===== src/rtl/tt_seg7_pkg.sv =====
// -----------------------------------------------------------------------------
// tt_seg7_pkg
// Shared definitions for the two-digit multiplexed 7-segment scan stage.
//
// Contents:
//   state_e     : scan FSM states (low digit, dead time, high digit, dead time)
//   SEG_OFF     : active-high "all segments dark" pattern
//   HEX_TABLE   : 16-entry nibble -> {g,f,e,d,c,b,a} lookup, active-high
//   hex_to_seg  : lookup helper used by the decoder sub-module
// -----------------------------------------------------------------------------
package tt_seg7_pkg;

  // The scan alternates between the two digits, with a blanking interval in
  // between so the previous digit's segments never bleed into the next one.
  typedef enum logic [1:0] {
    SHOW_LO = 2'd0,
    DEAD_LH = 2'd1,
    SHOW_HI = 2'd2,
    DEAD_HL = 2'd3
  } state_e;

  localparam logic [6:0] SEG_OFF = 7'h00;

  // Index 15 is the leftmost element, so the table reads F down to 0.
  localparam logic [15:0][6:0] HEX_TABLE = {
    7'h71,  // F
    7'h79,  // E
    7'h5E,  // d
    7'h39,  // C
    7'h7C,  // b
    7'h77,  // A
    7'h6F,  // 9
    7'h7F,  // 8
    7'h07,  // 7
    7'h7D,  // 6
    7'h6D,  // 5
    7'h66,  // 4
    7'h4F,  // 3
    7'h5B,  // 2
    7'h06,  // 1
    7'h3F   // 0
  };

  function automatic logic [6:0] hex_to_seg(input logic [3:0] nibble);
    return HEX_TABLE[nibble];
  endfunction

endpackage


===== src/rtl/tt_hex7seg.sv =====
// -----------------------------------------------------------------------------
// tt_hex7seg
// Purely combinational hex digit decoder, active-high segment outputs.
//
// Ports:
//   nibble_i  in  4  hex digit to display
//   seg_o     out 7  segments {g,f,e,d,c,b,a}, bit0 = a, 1 = lit
// -----------------------------------------------------------------------------
module tt_hex7seg
  import tt_seg7_pkg::*;
(
  input  logic [3:0] nibble_i,
  output logic [6:0] seg_o
);

  // Table lookup; polarity and blanking are handled by the caller.
  assign seg_o = hex_to_seg(nibble_i);

endmodule


===== src/rtl/tt_seg7_scan.sv =====
// -----------------------------------------------------------------------------
// tt_seg7_scan
// Two-digit multiplexed hex 7-segment driver for the 8-bit counter tile.
// A new counter value is only moved onto the display at a frame boundary, so
// the two digits always belong to the same sample. Dead time between digits
// suppresses ghosting, and a PWM gate on the segments sets brightness.
// The decimal point on the high digit flags terminal count (0xFF).
//
// Parameters:
//   PRESCALE_W    digit dwell = 2^PRESCALE_W cycles (3..16)
//   DEAD_CYC      blank cycles between digits (1 .. 2^PRESCALE_W-1)
//   COMMON_ANODE  1 = seg, dp and dig pins are active-low
//
// Ports:
//   clk        in   1  clock, all state on posedge
//   rst        in   1  asynchronous reset, active-high
//   ena        in   1  tile enable; low freezes scan and outputs
//   cnt_in     in   8  counter value from upstream
//   cnt_valid  in   1  one-cycle strobe qualifying cnt_in
//   bright     in   3  brightness, duty = (bright+1)/8
//   seg        out  7  segments {g,f,e,d,c,b,a}, bit0 = a
//   dp         out  1  decimal point (terminal count warning)
//   dig        out  2  one-hot digit select, dig[0] = low nibble
//   frame      out  1  one-cycle pulse per completed frame
//
// Build option:
//   SEG7_LEADING_ZERO_BLANK_EN  when defined, a zero high nibble is shown
//                               dark (digit select and timing unchanged).
// -----------------------------------------------------------------------------
module tt_seg7_scan
  import tt_seg7_pkg::*;
#(
  parameter int PRESCALE_W   = 10,
  parameter int DEAD_CYC     = 4,
  parameter int COMMON_ANODE = 0
) (
  input  logic       clk,
  input  logic       rst,
  input  logic       ena,
  input  logic [7:0] cnt_in,
  input  logic       cnt_valid,
  input  logic [2:0] bright,
  output logic [6:0] seg,
  output logic       dp,
  output logic [1:0] dig,
  output logic       frame
);

  localparam logic [PRESCALE_W-1:0] SHOW_LAST = '1;
  localparam logic [PRESCALE_W-1:0] DEAD_LAST = PRESCALE_W'(DEAD_CYC - 1);

  // Polarity masks: the output registers hold pin-level values, so the
  // inactive reset value of each pin is simply its mask.
  localparam logic [6:0] SEG_POL = (COMMON_ANODE != 0) ? 7'h7F : 7'h00;
  localparam logic       DP_POL  = (COMMON_ANODE != 0);
  localparam logic [1:0] DIG_POL = (COMMON_ANODE != 0) ? 2'b11 : 2'b00;

  state_e                state_q, state_d;
  logic [PRESCALE_W-1:0] tmr_q, tmr_d;
  logic [7:0]            disp_q, disp_d;
  logic [7:0]            pend_q, pend_d;
  logic                  pendFlag_q, pendFlag_d;
  logic [6:0]            seg_q, seg_d;
  logic                  dp_q, dp_d;
  logic [1:0]            dig_q, dig_d;
  logic                  frame_q, frame_d;

  logic                  frameLoad;
  logic [3:0]            shownNibble;
  logic [6:0]            hexSeg;
  logic                  pwmOn;
  logic [6:0]            segAct;
  logic                  dpAct;
  logic [1:0]            digAct;

  // Scan FSM next state. The timer only advances while enabled, which is what
  // stretches a dwell when the tile is paused. Each state exit clears the
  // timer, and leaving the trailing dead time marks the frame boundary.
  always_comb begin
    state_d   = state_q;
    tmr_d     = tmr_q;
    frameLoad = 1'b0;
    if (ena) begin
      tmr_d = tmr_q + 1'b1;
      unique case (state_q)
        SHOW_LO: begin
          if (tmr_q == SHOW_LAST) begin
            state_d = DEAD_LH;
            tmr_d   = '0;
          end
        end
        DEAD_LH: begin
          if (tmr_q == DEAD_LAST) begin
            state_d = SHOW_HI;
            tmr_d   = '0;
          end
        end
        SHOW_HI: begin
          if (tmr_q == SHOW_LAST) begin
            state_d = DEAD_HL;
            tmr_d   = '0;
          end
        end
        DEAD_HL: begin
          if (tmr_q == DEAD_LAST) begin
            state_d   = SHOW_LO;
            tmr_d     = '0;
            frameLoad = 1'b1;
          end
        end
        default: begin
          state_d = SHOW_LO;
          tmr_d   = '0;
        end
      endcase
    end
  end

  // Capture and frame load. Strobes are buffered in pend regardless of ena,
  // the latest one overwriting any earlier unconsumed value. At the frame
  // boundary a strobe arriving in that very cycle goes straight to the
  // display, otherwise any buffered value is moved across.
  always_comb begin
    pend_d     = pend_q;
    pendFlag_d = pendFlag_q;
    disp_d     = disp_q;
    if (cnt_valid) begin
      pend_d     = cnt_in;
      pendFlag_d = 1'b1;
    end
    if (frameLoad) begin
      if (cnt_valid) begin
        disp_d     = cnt_in;
        pendFlag_d = 1'b0;
      end else if (pendFlag_q) begin
        disp_d     = pend_q;
        pendFlag_d = 1'b0;
      end
    end
  end

  // One shared decoder: its input follows whichever digit is being scanned.
  assign shownNibble = (state_q == SHOW_HI) ? disp_q[7:4] : disp_q[3:0];

  tt_hex7seg u_hex7seg (
    .nibble_i (shownNibble),
    .seg_o    (hexSeg)
  );

  // The low three timer bits form the PWM phase, so each dwell holds a whole
  // number of 8-cycle PWM periods.
  assign pwmOn = (tmr_q[2:0] <= bright);

  // Active-high output image for the current state and timer. The digit
  // select stays on for the whole dwell; only segments and dp are gated.
  always_comb begin
    segAct = SEG_OFF;
    dpAct  = 1'b0;
    digAct = 2'b00;
    unique case (state_q)
      SHOW_LO: begin
        digAct = 2'b01;
        if (pwmOn) begin
          segAct = hexSeg;
        end
      end
      SHOW_HI: begin
        digAct = 2'b10;
        if (pwmOn) begin
`ifdef SEG7_LEADING_ZERO_BLANK_EN
          segAct = (disp_q[7:4] == 4'h0) ? SEG_OFF : hexSeg;
`else
          segAct = hexSeg;
`endif
          dpAct  = (disp_q == 8'hFF);
        end
      end
      default: begin
        segAct = SEG_OFF;
        dpAct  = 1'b0;
        digAct = 2'b00;
      end
    endcase
  end

  // Output register inputs at pin polarity. While disabled every pin holds,
  // except frame, which is a pulse and therefore only ever lasts one cycle.
  always_comb begin
    seg_d   = seg_q;
    dp_d    = dp_q;
    dig_d   = dig_q;
    frame_d = frameLoad;
    if (ena) begin
      seg_d = segAct ^ SEG_POL;
      dp_d  = dpAct ^ DP_POL;
      dig_d = digAct ^ DIG_POL;
    end
  end

  // All state, with asynchronous reset to an idle, dark display showing zero.
  always_ff @(posedge clk or posedge rst) begin
    if (rst) begin
      state_q    <= SHOW_LO;
      tmr_q      <= '0;
      disp_q     <= 8'h00;
      pend_q     <= 8'h00;
      pendFlag_q <= 1'b0;
      seg_q      <= SEG_POL;
      dp_q       <= DP_POL;
      dig_q      <= DIG_POL;
      frame_q    <= 1'b0;
    end else begin
      state_q    <= state_d;
      tmr_q      <= tmr_d;
      disp_q     <= disp_d;
      pend_q     <= pend_d;
      pendFlag_q <= pendFlag_d;
      seg_q      <= seg_d;
      dp_q       <= dp_d;
      dig_q      <= dig_d;
      frame_q    <= frame_d;
    end
  end

  assign seg   = seg_q;
  assign dp    = dp_q;
  assign dig   = dig_q;
  assign frame = frame_q;

endmodule


===== config.mk =====
export PLATFORM = ihp-sg13g2
export DESIGN_NAME = tt_seg7_scan
export DESIGN_NICKNAME = d
export VERILOG_FILES = /design/src/rtl/tt_seg7_pkg.sv /design/src/rtl/tt_hex7seg.sv /design/src/rtl/tt_seg7_scan.sv
export SDC_FILE = /design/constraint.sdc
export NUM_CORES = 1
export LEC_CHECK = 0
export BUFFER_PORTS_ARGS = -buffer_cell sg13g2_buf_2
export CELL_PAD_IN_SITES_DETAIL_PLACEMENT = 1
export CELL_PAD_IN_SITES_GLOBAL_PLACEMENT = 1
export CORE_UTILIZATION = 43
export CTS_CLUSTER_DIAMETER = 200
export DETAILED_ROUTE_END_ITERATION = 8
export GPL_ROUTABILITY_DRIVEN = 0
export PLACE_DENSITY_LB_ADDON = 0.1
export SYNTH_ARGS = -nofsm -noshare
export SYNTH_HDL_FRONTEND = slang
export SYNTH_SLANG_ARGS = --single-unit

===== constraint.sdc =====
create_clock -name clk -period 1.32 [get_ports clk]
set_clock_uncertainty 0.05 [all_clocks]
set_input_delay 0.33 -clock clk [delete_from_list [all_inputs] [get_ports clk]]
set_output_delay 0.33 -clock clk [all_outputs]
set_load 0.05 [all_outputs]

-- Word level (Yosys, flattened, before mapping)
Memory sizes are Yosys's and may differ from the RTL's.
Cells that the tools add are included.
Widths: inputs -> output; s select.
- add/subtract/negate cells: 1
- equality and inequality tests: 10
- reduce and logical (&&, ||, !) cells: 6
- mux-type cells: 24
- magnitude comparators: 2
- operators by type and width (operator ; count):
    $mux 7 ; 3
    $mux 10 ; 2
    $pmux 10 s2 ; 1
    $mux 8 ; 2
    $add 10x1->10 const B ; 1
    $eq 10x10->1 const B ; 1
    $eq 10x2->1 const B ; 1
    $mux 1 ; 9
    $eq 8x8->1 const B ; 1
    $mux 2 ; 4
    $ne 2x2->1 const B ; 4
    $pmux 2 s4 ; 1
    $lt 4x5->1 const B ; 1
    $reduce_and 5->1 ; 1
    $eq 2x2->1 const B ; 2
    $mux 4 ; 1
    $pmux 2 s2 ; 1
    $reduce_or 2->1 ; 2
    $le 3x3->1 ; 1
    $eq 2x1->1 const B ; 1
    $logic_not 2->1 ; 1
    $reduce_and 2->1 ; 1
    $reduce_bool 2->1 ; 1
- bits in read-only memories: 112
- memories: 1
- logic and storage cells: 53
- input port bits: 15
- output and inout bits: 11
- flip-flop bits (word level): 40
- memories (memory ; words ; width ; rd ports ; clocked after memory_dff ; write ports ; RTL line ; RTL):
    (name not given) ; 16 ; 7 ; 1 ; 0 ; 0 ; tt_seg7_pkg.sv:45 ; return HEX_TABLE[nibble];

-- Logic depth before layout (Yosys ltp)
Gate-level depths: netlist of run 1.
- depth after elaboration: 6
- depth in mapped cells: 6
- mapped depth without buffers: 5

-- Cells and area by module
From an unflattened synthesis of run 1, not the netlist that was laid out.
- cells, all modules: 174
- area total of the unflattened synthesis: 3530.6 um2
- modules (own cells, without submodules) (module ; area an instance (um2) ; instances ; cells each ; seq. area each (um2)):
    tt_seg7_scan ; 3144.4 ; 1 ; 141 ; 1959.6
    tt_hex7seg ; 386.3 ; 1 ; 33 ; 0.0

-- Worst setup path after synthesis of run 1
Ideal clock, no wire load.
- path kind: in2reg
- from: in ena
- to: reg disp_q[0]
- arrival time: 1114 ps
- required time: 1148 ps
- cell stages on the path: 6
- path slack: 34 ps
- cell sequence: and3_2 nand2_1 nor4_2 and3_1 buf_8 mux2_1
- cells in the longest elaborated chain, start to end: 2
- RTL lines (item ; RTL line ; RTL):
    start, declared ; tt_seg7_scan.sv:39 ; input logic ena,
    $mux 1 ; tt_seg7_scan.sv:83 ; if (ena) begin
    $reduce_and 2->1 (no source line) ; - ;
    end signal, assigned ; tt_seg7_scan.sv:215 ; disp_q <= disp_d;
    end, declared ; tt_seg7_scan.sv:60 ; logic [7:0] disp_q, disp_d;
No other way between the ends.
A chain may end at the register's enable or synchronous reset.

-- Final worst setup path of run 1
- from: reg state_q[0]
- to: reg disp_q[7]
- cells in the longest elaborated chain, start to end: 4
- RTL lines (item ; RTL line ; RTL):
    start, declared ; tt_seg7_scan.sv:58 ; state_e state_q, state_d;
    start signal, assigned ; tt_seg7_scan.sv:213 ; state_q <= state_d;
    $eq 2x2->1 ; tt_seg7_scan.sv:85 ; unique case (state_q)
    $mux 1 ; tt_seg7_scan.sv:85 ;
    $mux 1 ; tt_seg7_scan.sv:83 ;
    $reduce_and 2->1 (no source line) ; - ;
No other way between the ends.

==> qor.yml, run 1 <==
outcome: "finished, final reports clean"
hpwlAfterDp_mm: 4.82
drtPass1Iterations: 4
cts_sinks: 40
critPathKind: "reg -> reg"
rows: 23
final_core_util_pct: 52.2
final_antenna_net_count: 0
clkLatencyLatePin_ps: 220
report.final.slew_viol_count: 0
io_buffer_count: 25
cts_tree: "done"
power_uw: 3970
ys_ff_latch: 40
grt_pass1_vias: 1661
yosys-top-cells-area: "dfrbpq_1 54%, mux2_1 13%, nand2b_1 4.7%, nor2b_1 3.7%, xnor2_1 2.8%"
combPwrFrac_pct: 30.4
synth_area_um2: 3650
nets: 258
dieArea_um2: 16200
diodes: 0
core_area_um2: 7970
grt_max_degree: 9
end_kind: "register"
synthCells: 190
worstMarginPinSlew_ps: 269
power.switching_uw: 1080
clkSlewWorstSetupHoldPaths_ps: 40
track_usage_pct: 5.66
drt_wl_total_mm: 6.27
sw_frac_of_total_pct: 27.2
yosys_warnings: 1
p_leak_uw: 0.239
drv_fanout: 0
area_growth_pct: 14.1
ir_drop_uv: 5080
min_period_ps: 1190
yosys.area.top_type: "dfrbpq_1"
initial_core_util_pct: 45.8
wire_per_inst_um: 26.0
cp.arrival_ps: 1240
numCtsBuffers: 9
layout-drive-gt1-share_pct: 18.3
initialDrtViolationCount: 70
die_w_um: 127
relSlewSlack_pct: 89.3
avgSynthCellArea_um2: 19.2
rsz0062_at_grt: "no"
drc: 0
grt-ovfl-total: 0
synth_cell_type_count: 28
vias: 1503
critPathLaunchType: "register"
drv_cap: 0
sequentialPowerShare_pct: 57.0
min_period_over_period_pct: 90.5
finalSetupViolations: 0
synth_fp_nets: 205
hp-class: "reg -> reg"
powerDensity_nw_per_um2: 955
grt_antenna_before_repair: 0
final-hold-violation-count: 0
p_int_uw: 2890
max_freq_ghz: 0.837
vias_per_cell: 6.24
setup_tns_ps: 0
tap_cells: 0
grt_pass1_wl_mm: 10.1
clkPwrFrac_pct: 12.6
htreeDepth: 3
synth_top_area_share_pct: 53.7
die_h_um: 127
clockRootBuffer: "buf_4"
required_ps: 1370
path_max_fanout: 8
io_pins: 26
clockBufferDepth: 2
synth-seq-area-share_pct: 53.7
-- metal layers --
layer   wire length [µm]  vias up  global-route usage (%)
Metal1                 -      791                       -
Metal3              2930       20                    9.46
Metal2              3190      692                    13.5
Metal4               151        0                   0.118
Metal5                 0        -                       0
-- cell usage in the layout (no fill, tap or decap), drive strengths merged, types with 4 or more instances in the layout --
cell type / instances
buf: 59
dfrbpq: 40
mux2: 27
nand2b: 19
nor2b: 15
nand2: 12
o21ai: 10
xnor2: 7
a21oi: 7
nor2: 7
nand3: 6
and3: 5
xor2: 4
nor3: 4
inv: 4
-- metrics by stage --
step / instance area [µm²] / hold slack (ps) / setup slack (ps) / cells
2_1_floorplan: 3650 / 218 / 34.0 / 190
3_3_place_gp: 4020 / 229 / 25.6 / 232
3_5_place_dp: 4020 / 231 / 5.52 / 232
4_1_cts: 4150 / 243 / 35.3 / 241
5_1_grt: 4160 / 260 / 16.5 / 241
6_report: 4160 / 238 / 126 / 241
-- worst max-delay path, cell delays in order (launching register included) --
cell and delay (ps):
dfrbpq_1 230, inv_4 40, or4_1 190, nor4_2 140, and3_1 170, buf_8 90
mux2_1 160
-- cell usage after synthesis (all sizes together) --
master   n
nor2     7
dfrbpq  40
or2      1
mux2    27
o21ai   10
a21o     2
nand2   12
xnor2    7
buf      8
and4     1
xor2     4
nand3    6
and2     2
nor3     4
and3     5
a21oi    7
or4      1
nand2b  19
a22oi    3
nor2b   15
nor4     3
inv      4
nand4    2
-- flip-flops by register name, indices dropped and copies added, names as in the netlist --
signal	count
tmr_q	10
disp_q	8
pend_q	8
seg	7
dig	2
state_q	2
dp	1
frame	1
pendFlag_q	1
-- cell families (layout without fill, tap and decap cells) --
family	Yosys count	count (layout)	synth area share [%]
AOI/OAI and AO/OA	22	22	5.82
xor gates and xnor gates	11	11	4.38
buffers and inverters	12	63	2.84
DFF	40	40	53.7
muxes	27	27	13.4
and+or+nand+nor	78	78	19.8
-- final timing paths --
| path | startpoint | end | slack (ps) | cells after the start |
|---|---|---|---|---|
| worst max-delay path | state_q[0]$_DFFE_PP0P_ | disp_q[7]$_DFFE_PP0P_ | 130 | 6 |
| worst min-delay path | seg[3]$_DFFE_PP0P_ | seg[3]$_DFFE_PP0P_ | 240 | 2 |
| worst max register to register | state_q[0]$_DFFE_PP0P_ | disp_q[7]$_DFFE_PP0P_ | 130 | 6 |
| worst min register to register | seg[3]$_DFFE_PP0P_ | seg[3]$_DFFE_PP0P_ | 240 | 2 |
| max in group asynchronous | rst | disp_q[6]$_DFFE_PP0P_ | 480 | 3 |
| min in group asynchronous | rst | frame$_DFF_PP0_ | 440 | 2 |
-- what timing repair did --
item | CTS | global route
hold buffers | 0 | 0
gates resized for setup | 0 | 2
setup endpoints to repair | 0 | 7
setup buffers | 0 | 0
endpoints found under the hold margin | 0 | 0
-- layout make-up --
cell class / count / area, µm²
repair buffers: 50 / 454
flip-flops and latches: 40 / 1960
inverters: 4 / 27.2
clock buffers: 9 / 131
fillers: 515 / 3810
multi-input cells: 138 / 1590
-- power by group through the flow --
| stage | sequential [µW] | clock (µW) | combinational (µW) |
|---|---|---|---|
| 2_1_floorplan | 2450 | 0 | 697 |
| 3_3_place_gp | 2270 | 0 | 1170 |
| 6_report | 2270 | 501 | 1210 |
| 5_1_grt | 2300 | 561 | 1330 |
| 3_5_place_dp | 2290 | 0 | 1200 |
| 4_1_cts | 2270 | 520 | 1210 |
Power figures use the tool's default switching activity.
==> run 2, diff against run 1 <==
--- a/config.mk
+++ b/config.mk
@@ -9,6 +9,7 @@
 export CELL_PAD_IN_SITES_DETAIL_PLACEMENT = 1
 export CELL_PAD_IN_SITES_GLOBAL_PLACEMENT = 1
 export CORE_UTILIZATION = 43
+export CTS_BUF_LIST = sg13g2_buf_16
 export CTS_CLUSTER_DIAMETER = 200
 export DETAILED_ROUTE_END_ITERATION = 8
 export GPL_ROUTABILITY_DRIVEN = 0
==> run 2 against run 1 <==
Compared with the run above:
- final cell count did not move
- non-clock buffer count is the same
- critical path depth unchanged
- largest power group unchanged
- routed wire length grew 0.69%
- critical path type unchanged
- die area unchanged
- utilization up 3.5 points
- worst setup slack improved by 1.4 ps
- via count up 1.1%
- combinational power is essentially flat
- first-iteration DRC count up 16%
==> qor.yml, run 2 (synthesized netlist as in run 1, its figures left out) <==
grt-ovfl-total: 0
drt_wl_total_mm: 6.31
setup_tns_ps: 0
drv_cap: 0
cts_setup_buffers: 0
report.final.slew_viol_count: 0
detailedPlace.worstSlack_ps: 5.52
cts_sinks: 40
io_buffer_count: 25
grt_pass1_vias: 1656
worstMarginPinSlew_ps: 261
end_kind: "register"
drv_fanout: 0
clkSlewWorstSetupHoldPaths_ps: 20
hpwlAfterDp_mm: 4.82
numCtsBuffers: 9
fillCellCount: 490
min_period_ps: 1190
clkLatencyLatePin_ps: 160
rsz0062_at_grt: "no"
clockRootBuffer: "buf_16"
final-hold-violation-count: 0
grt_pass1_wl_mm: 10.1
final_common_cell: "dfrbpq_1"
path_max_fanout: 8
drtPass1Iterations: 4
grt_antenna_before_repair: 0
critPathLaunchType: "register"
die_w_um: 127
vias: 1519
postCtsResizedCells: 0
htreeDepth: 3
final_core_util_pct: 55.7
max_freq_ghz: 0.838
nets: 258
initialDrtViolationCount: 81
final_antenna_net_count: 0
ir_drop_uv: 12100
area_growth_pct: 21.7
critPathKind: "reg -> reg"
die_h_um: 127
min_period_over_period_pct: 90.4
powerDensity_nw_per_um2: 1090
top_regs: "tmr_q: 10 flops, disp_q: 8 flops, pend_q: 8 flops"
largest_reg_flops: 10
final_cell_mix: "40 x dfrbpq_1, 28 x buf_2, 27 x mux2_1, 19 x buf_1, 18 x nand2b_1"
dieArea_um2: 16200
finalSetupViolations: 0
required_ps: 1310
diodes: 0
core_area_um2: 7970
wire_per_inst_um: 26.2
initial_core_util_pct: 45.8
tap_cells: 0
clockBufferDepth: 2
drc: 0
outcome: "finished, final reports clean"
layout-drive-gt1-share_pct: 18.3
rows: 23
hold_buffers: 0
p_leak_uw: 0.231
hp-class: "reg -> reg"
top_register: "tmr_q"
cp.arrival_ps: 1180
grt_max_degree: 9
vias_per_cell: 6.30
setup_ws_ps: 127
io_pins: 26
track_usage_pct: 5.63
relSlewSlack_pct: 89.6
cts_tree: "done"
run 2: cell count changes in the layout (fill, tap and decap cells not counted):
cell,delta
buf_16,+9
buf_4,-9
run 2: layout make-up:
class / instances / area (µm²) / share of cell area, %
clock buffers: 9 / 408 / 9.20
inverters: 4 / 27.2 / 0.613
multi-input cells: 138 / 1590 / 35.8
flip-flops and latches: 40 / 1960 / 44.2
repair buffers: 50 / 454 / 10.2
run 2: routing by layer:
layer	up-vias	track usage, %	wire (µm)
Metal4	0	0	101
Metal5	-	0	0
Metal2	703	13.6	3250
Metal3	24	9.35	2960
Metal1	792	-	-
run 2: path summary, 6_finish.rpt:
| kind | endpoint | depth (start not counted) | from | slack [ps] |
|---|---|---|---|---|
| min reg2reg | seg[3]$_DFFE_PP0P_ | 2 | seg[3]$_DFFE_PP0P_ | 240 |
| min in group asynchronous | pendFlag_q$_DFF_PP0_ | 2 | rst | 500 |
| max | disp_q[7]$_DFFE_PP0P_ | 6 | state_q[0]$_DFFE_PP0P_ | 130 |
| max reg2reg | disp_q[7]$_DFFE_PP0P_ | 6 | state_q[0]$_DFFE_PP0P_ | 130 |
| max in group asynchronous | disp_q[6]$_DFFE_PP0P_ | 3 | rst | 440 |
| min | seg[3]$_DFFE_PP0P_ | 2 | seg[3]$_DFFE_PP0P_ | 240 |
run 2: per-stage QoR:
stage                     total power, µW  hold slack (ps)  instance area (µm²)  instances
final                                4840              236                 4440        241
after CTS                            4870              238                 4430        241
after detailed placement             3480              231                 4020        232
after global placement               3440              229                 4020        232
after floorplan                      3140              218                 3650        190
after global routing                 5050              253                 4440        241
run 2: power by group:
group / internal (µW) / switching, µW / total (µW)
clock network: 988 / 369 / 1360
registers: 2100 / 175 / 2280
logic: 548 / 661 / 1210
total: 3640 / 1210 / 4840
run 2: worst max-delay path: stages, from the launching register on:
cell and delay, ps:
dfrbpq_1 220, inv_4 40, or4_1 190, nor4_2 140, and3_1 170, buf_8 100
mux2_1 160
==> run 3, diff against run 2 <==
--- a/config.mk
+++ b/config.mk
@@ -14,6 +14,7 @@
 export DETAILED_ROUTE_END_ITERATION = 8
 export GPL_ROUTABILITY_DRIVEN = 0
 export PLACE_DENSITY_LB_ADDON = 0.1
+export RECOVER_POWER = 50
 export SYNTH_ARGS = -nofsm -noshare
 export SYNTH_HDL_FRONTEND = slang
 export SYNTH_SLANG_ARGS = --single-unit
==> run 3 against run 2 <==
Compared with the run above:
- design area decreased by 0.94%
- sequential cell count unchanged
- combinational power about the same
- critical endpoint unchanged
- highest routed layer unchanged
==> qor.yml, run 3 (synthesized netlist as in run 1, its figures left out) <==
powerDensity_nw_per_um2: 1100
top_regs: "tmr_q: 10 flops, disp_q: 8 flops, pend_q: 8 flops"
worstMarginPinSlew_ps: 252
report.final.slew_viol_count: 0
worstPathCellList: "inv_4 -> or4_1 -> nor4_2 -> and3_1 -> buf_8 -> mux2_1"
tap_cells: 0
clkPwrFrac_pct: 28.2
initialDrtViolationCount: 69
sw_frac_of_total_pct: 25.0
ir_drop_uv: 13700
cts_sinks: 40
nets: 258
numCtsBuffers: 9
cp.arrival_ps: 1180
required_ps: 1310
setup_tns_ps: 0
min_period_over_period_pct: 90.2
cts_setup_buffers: 0
diodes: 0
grt_max_degree: 9
drv_cap: 0
top_register: "tmr_q"
drc: 0
largest_reg_flops: 10
htreeDepth: 3
max_stage_delay_ps: 220
hpwlAfterDp_mm: 4.82
core_area_um2: 7970
rsz0062_at_grt: "no"
io_buffer_count: 25
power.switching_uw: 1200
final_cell_mix: "40 x dfrbpq_1, 31 x buf_1, 27 x mux2_1, 18 x nand2b_1, 18 x buf_2"
vias: 1519
outcome: "finished, final reports clean"
p_leak_uw: 0.231
initial_core_util_pct: 45.8
grt_pass1_vias: 1656
path_max_fanout: 8
max_freq_ghz: 0.840
drt_wl_total_mm: 6.31
critPathKind: "reg -> reg"
critPathLaunchType: "register"
cts_tree: "done"
clockBufferDepth: 2
drv_fanout: 0
end_kind: "register"
io_pins: 26
final-hold-violation-count: 0
rows: 23
die_w_um: 127
drtPass1Iterations: 4
die_h_um: 127
hp-class: "reg -> reg"
p_int_uw: 3610
finalSetupViolations: 0
dieArea_um2: 16200
vias_per_cell: 6.30
grt_antenna_before_repair: 0
sequentialPowerShare_pct: 47.2
final_core_util_pct: 55.2
layout-drive-gt1-share_pct: 12.9
clockRootBuffer: "buf_16"
grt_pass1_wl_mm: 10.1
crit_slowest_cell: "dfrbpq_1"
final_common_cell: "dfrbpq_1"
final_antenna_net_count: 0
clkSlewWorstSetupHoldPaths_ps: 20
wire_per_inst_um: 26.2
relSlewSlack_pct: 90.0
clkLatencyLatePin_ps: 160
track_usage_pct: 5.63
worst-r2r-setup-slack_ps: 130
min_period_ps: 1190
combPwrFrac_pct: 24.6
area_growth_pct: 20.5
grt-ovfl-total: 0
-- run 3: cell count changes in the layout (fill, tap and decap cells not counted) --
cell,change
and3_1,+1
and3_2,-1
buf_2,-10
buf_4,-1
buf_8,-1
buf_1,+12
-- run 3: critical path, delay by kind of cell (launching register included) --
family / cells / cell delay [ps]
mux: 1 / 160
flops: 1 / 220
simple gates: 3 / 500
buf+inv: 2 / 140
-- run 3: final cells by class --
type | count | area [µm²]
clock buffers | 9 | 408
fillers | 498 | 3570
inverters | 4 | 27.2
multi-input cells | 138 | 1590
flip-flops and latches | 40 | 1960
repair buffers | 50 | 412
-- run 3: worst paths after layout --
kind	start	to	cells past startpoint
min in group asynchronous	rst	pendFlag_q$_DFF_PP0_	2
max reg2reg	state_q[0]$_DFFE_PP0P_	disp_q[7]$_DFFE_PP0P_	6
min reg2reg	seg[3]$_DFFE_PP0P_	seg[3]$_DFFE_PP0P_	2
max in group asynchronous	rst	seg[5]$_DFFE_PP0P_	4
max	state_q[0]$_DFFE_PP0P_	disp_q[7]$_DFFE_PP0P_	6
min	seg[3]$_DFFE_PP0P_	seg[3]$_DFFE_PP0P_	2
-- run 3: metal layers --
layer   wire length (µm)  track usage, %
Metal5                 0               0
Metal3              2960            9.35
Metal2              3280            13.6
Metal4                67               0
-- run 3: repair_timing --
action                                  4_1_cts  5_1_grt
hold buffers                                  0        0
gates resized for setup                       0        2
endpoints found under the setup margin        0        5
-- run 3: power by group through the flow --
stage	clock (µW)	combinational, µW	sequential, µW
finish	1360	1180	2270
global route	1420	1300	2310
CTS	1380	1210	2280
detailed placement	0	1200	2290
global placement	0	1170	2270
floorplan	0	697	2450
-- run 3: through the flow --
| stage | worst slack, ps | hold WS [ps] | total power [µW] | instance area, µm² | cells |
|---|---|---|---|---|---|
| 4_1_cts | 45.1 | 238 | 4870 | 4430 | 241 |
| 6_report | 130 | 234 | 4820 | 4400 | 241 |
| 2_1_floorplan | 34.0 | 218 | 3140 | 3650 | 190 |
| 3_3_place_gp | 25.6 | 229 | 3440 | 4020 | 232 |
| 5_1_grt | 25.3 | 253 | 5030 | 4400 | 241 |
| 3_5_place_dp | 5.52 | 231 | 3480 | 4020 | 232 |
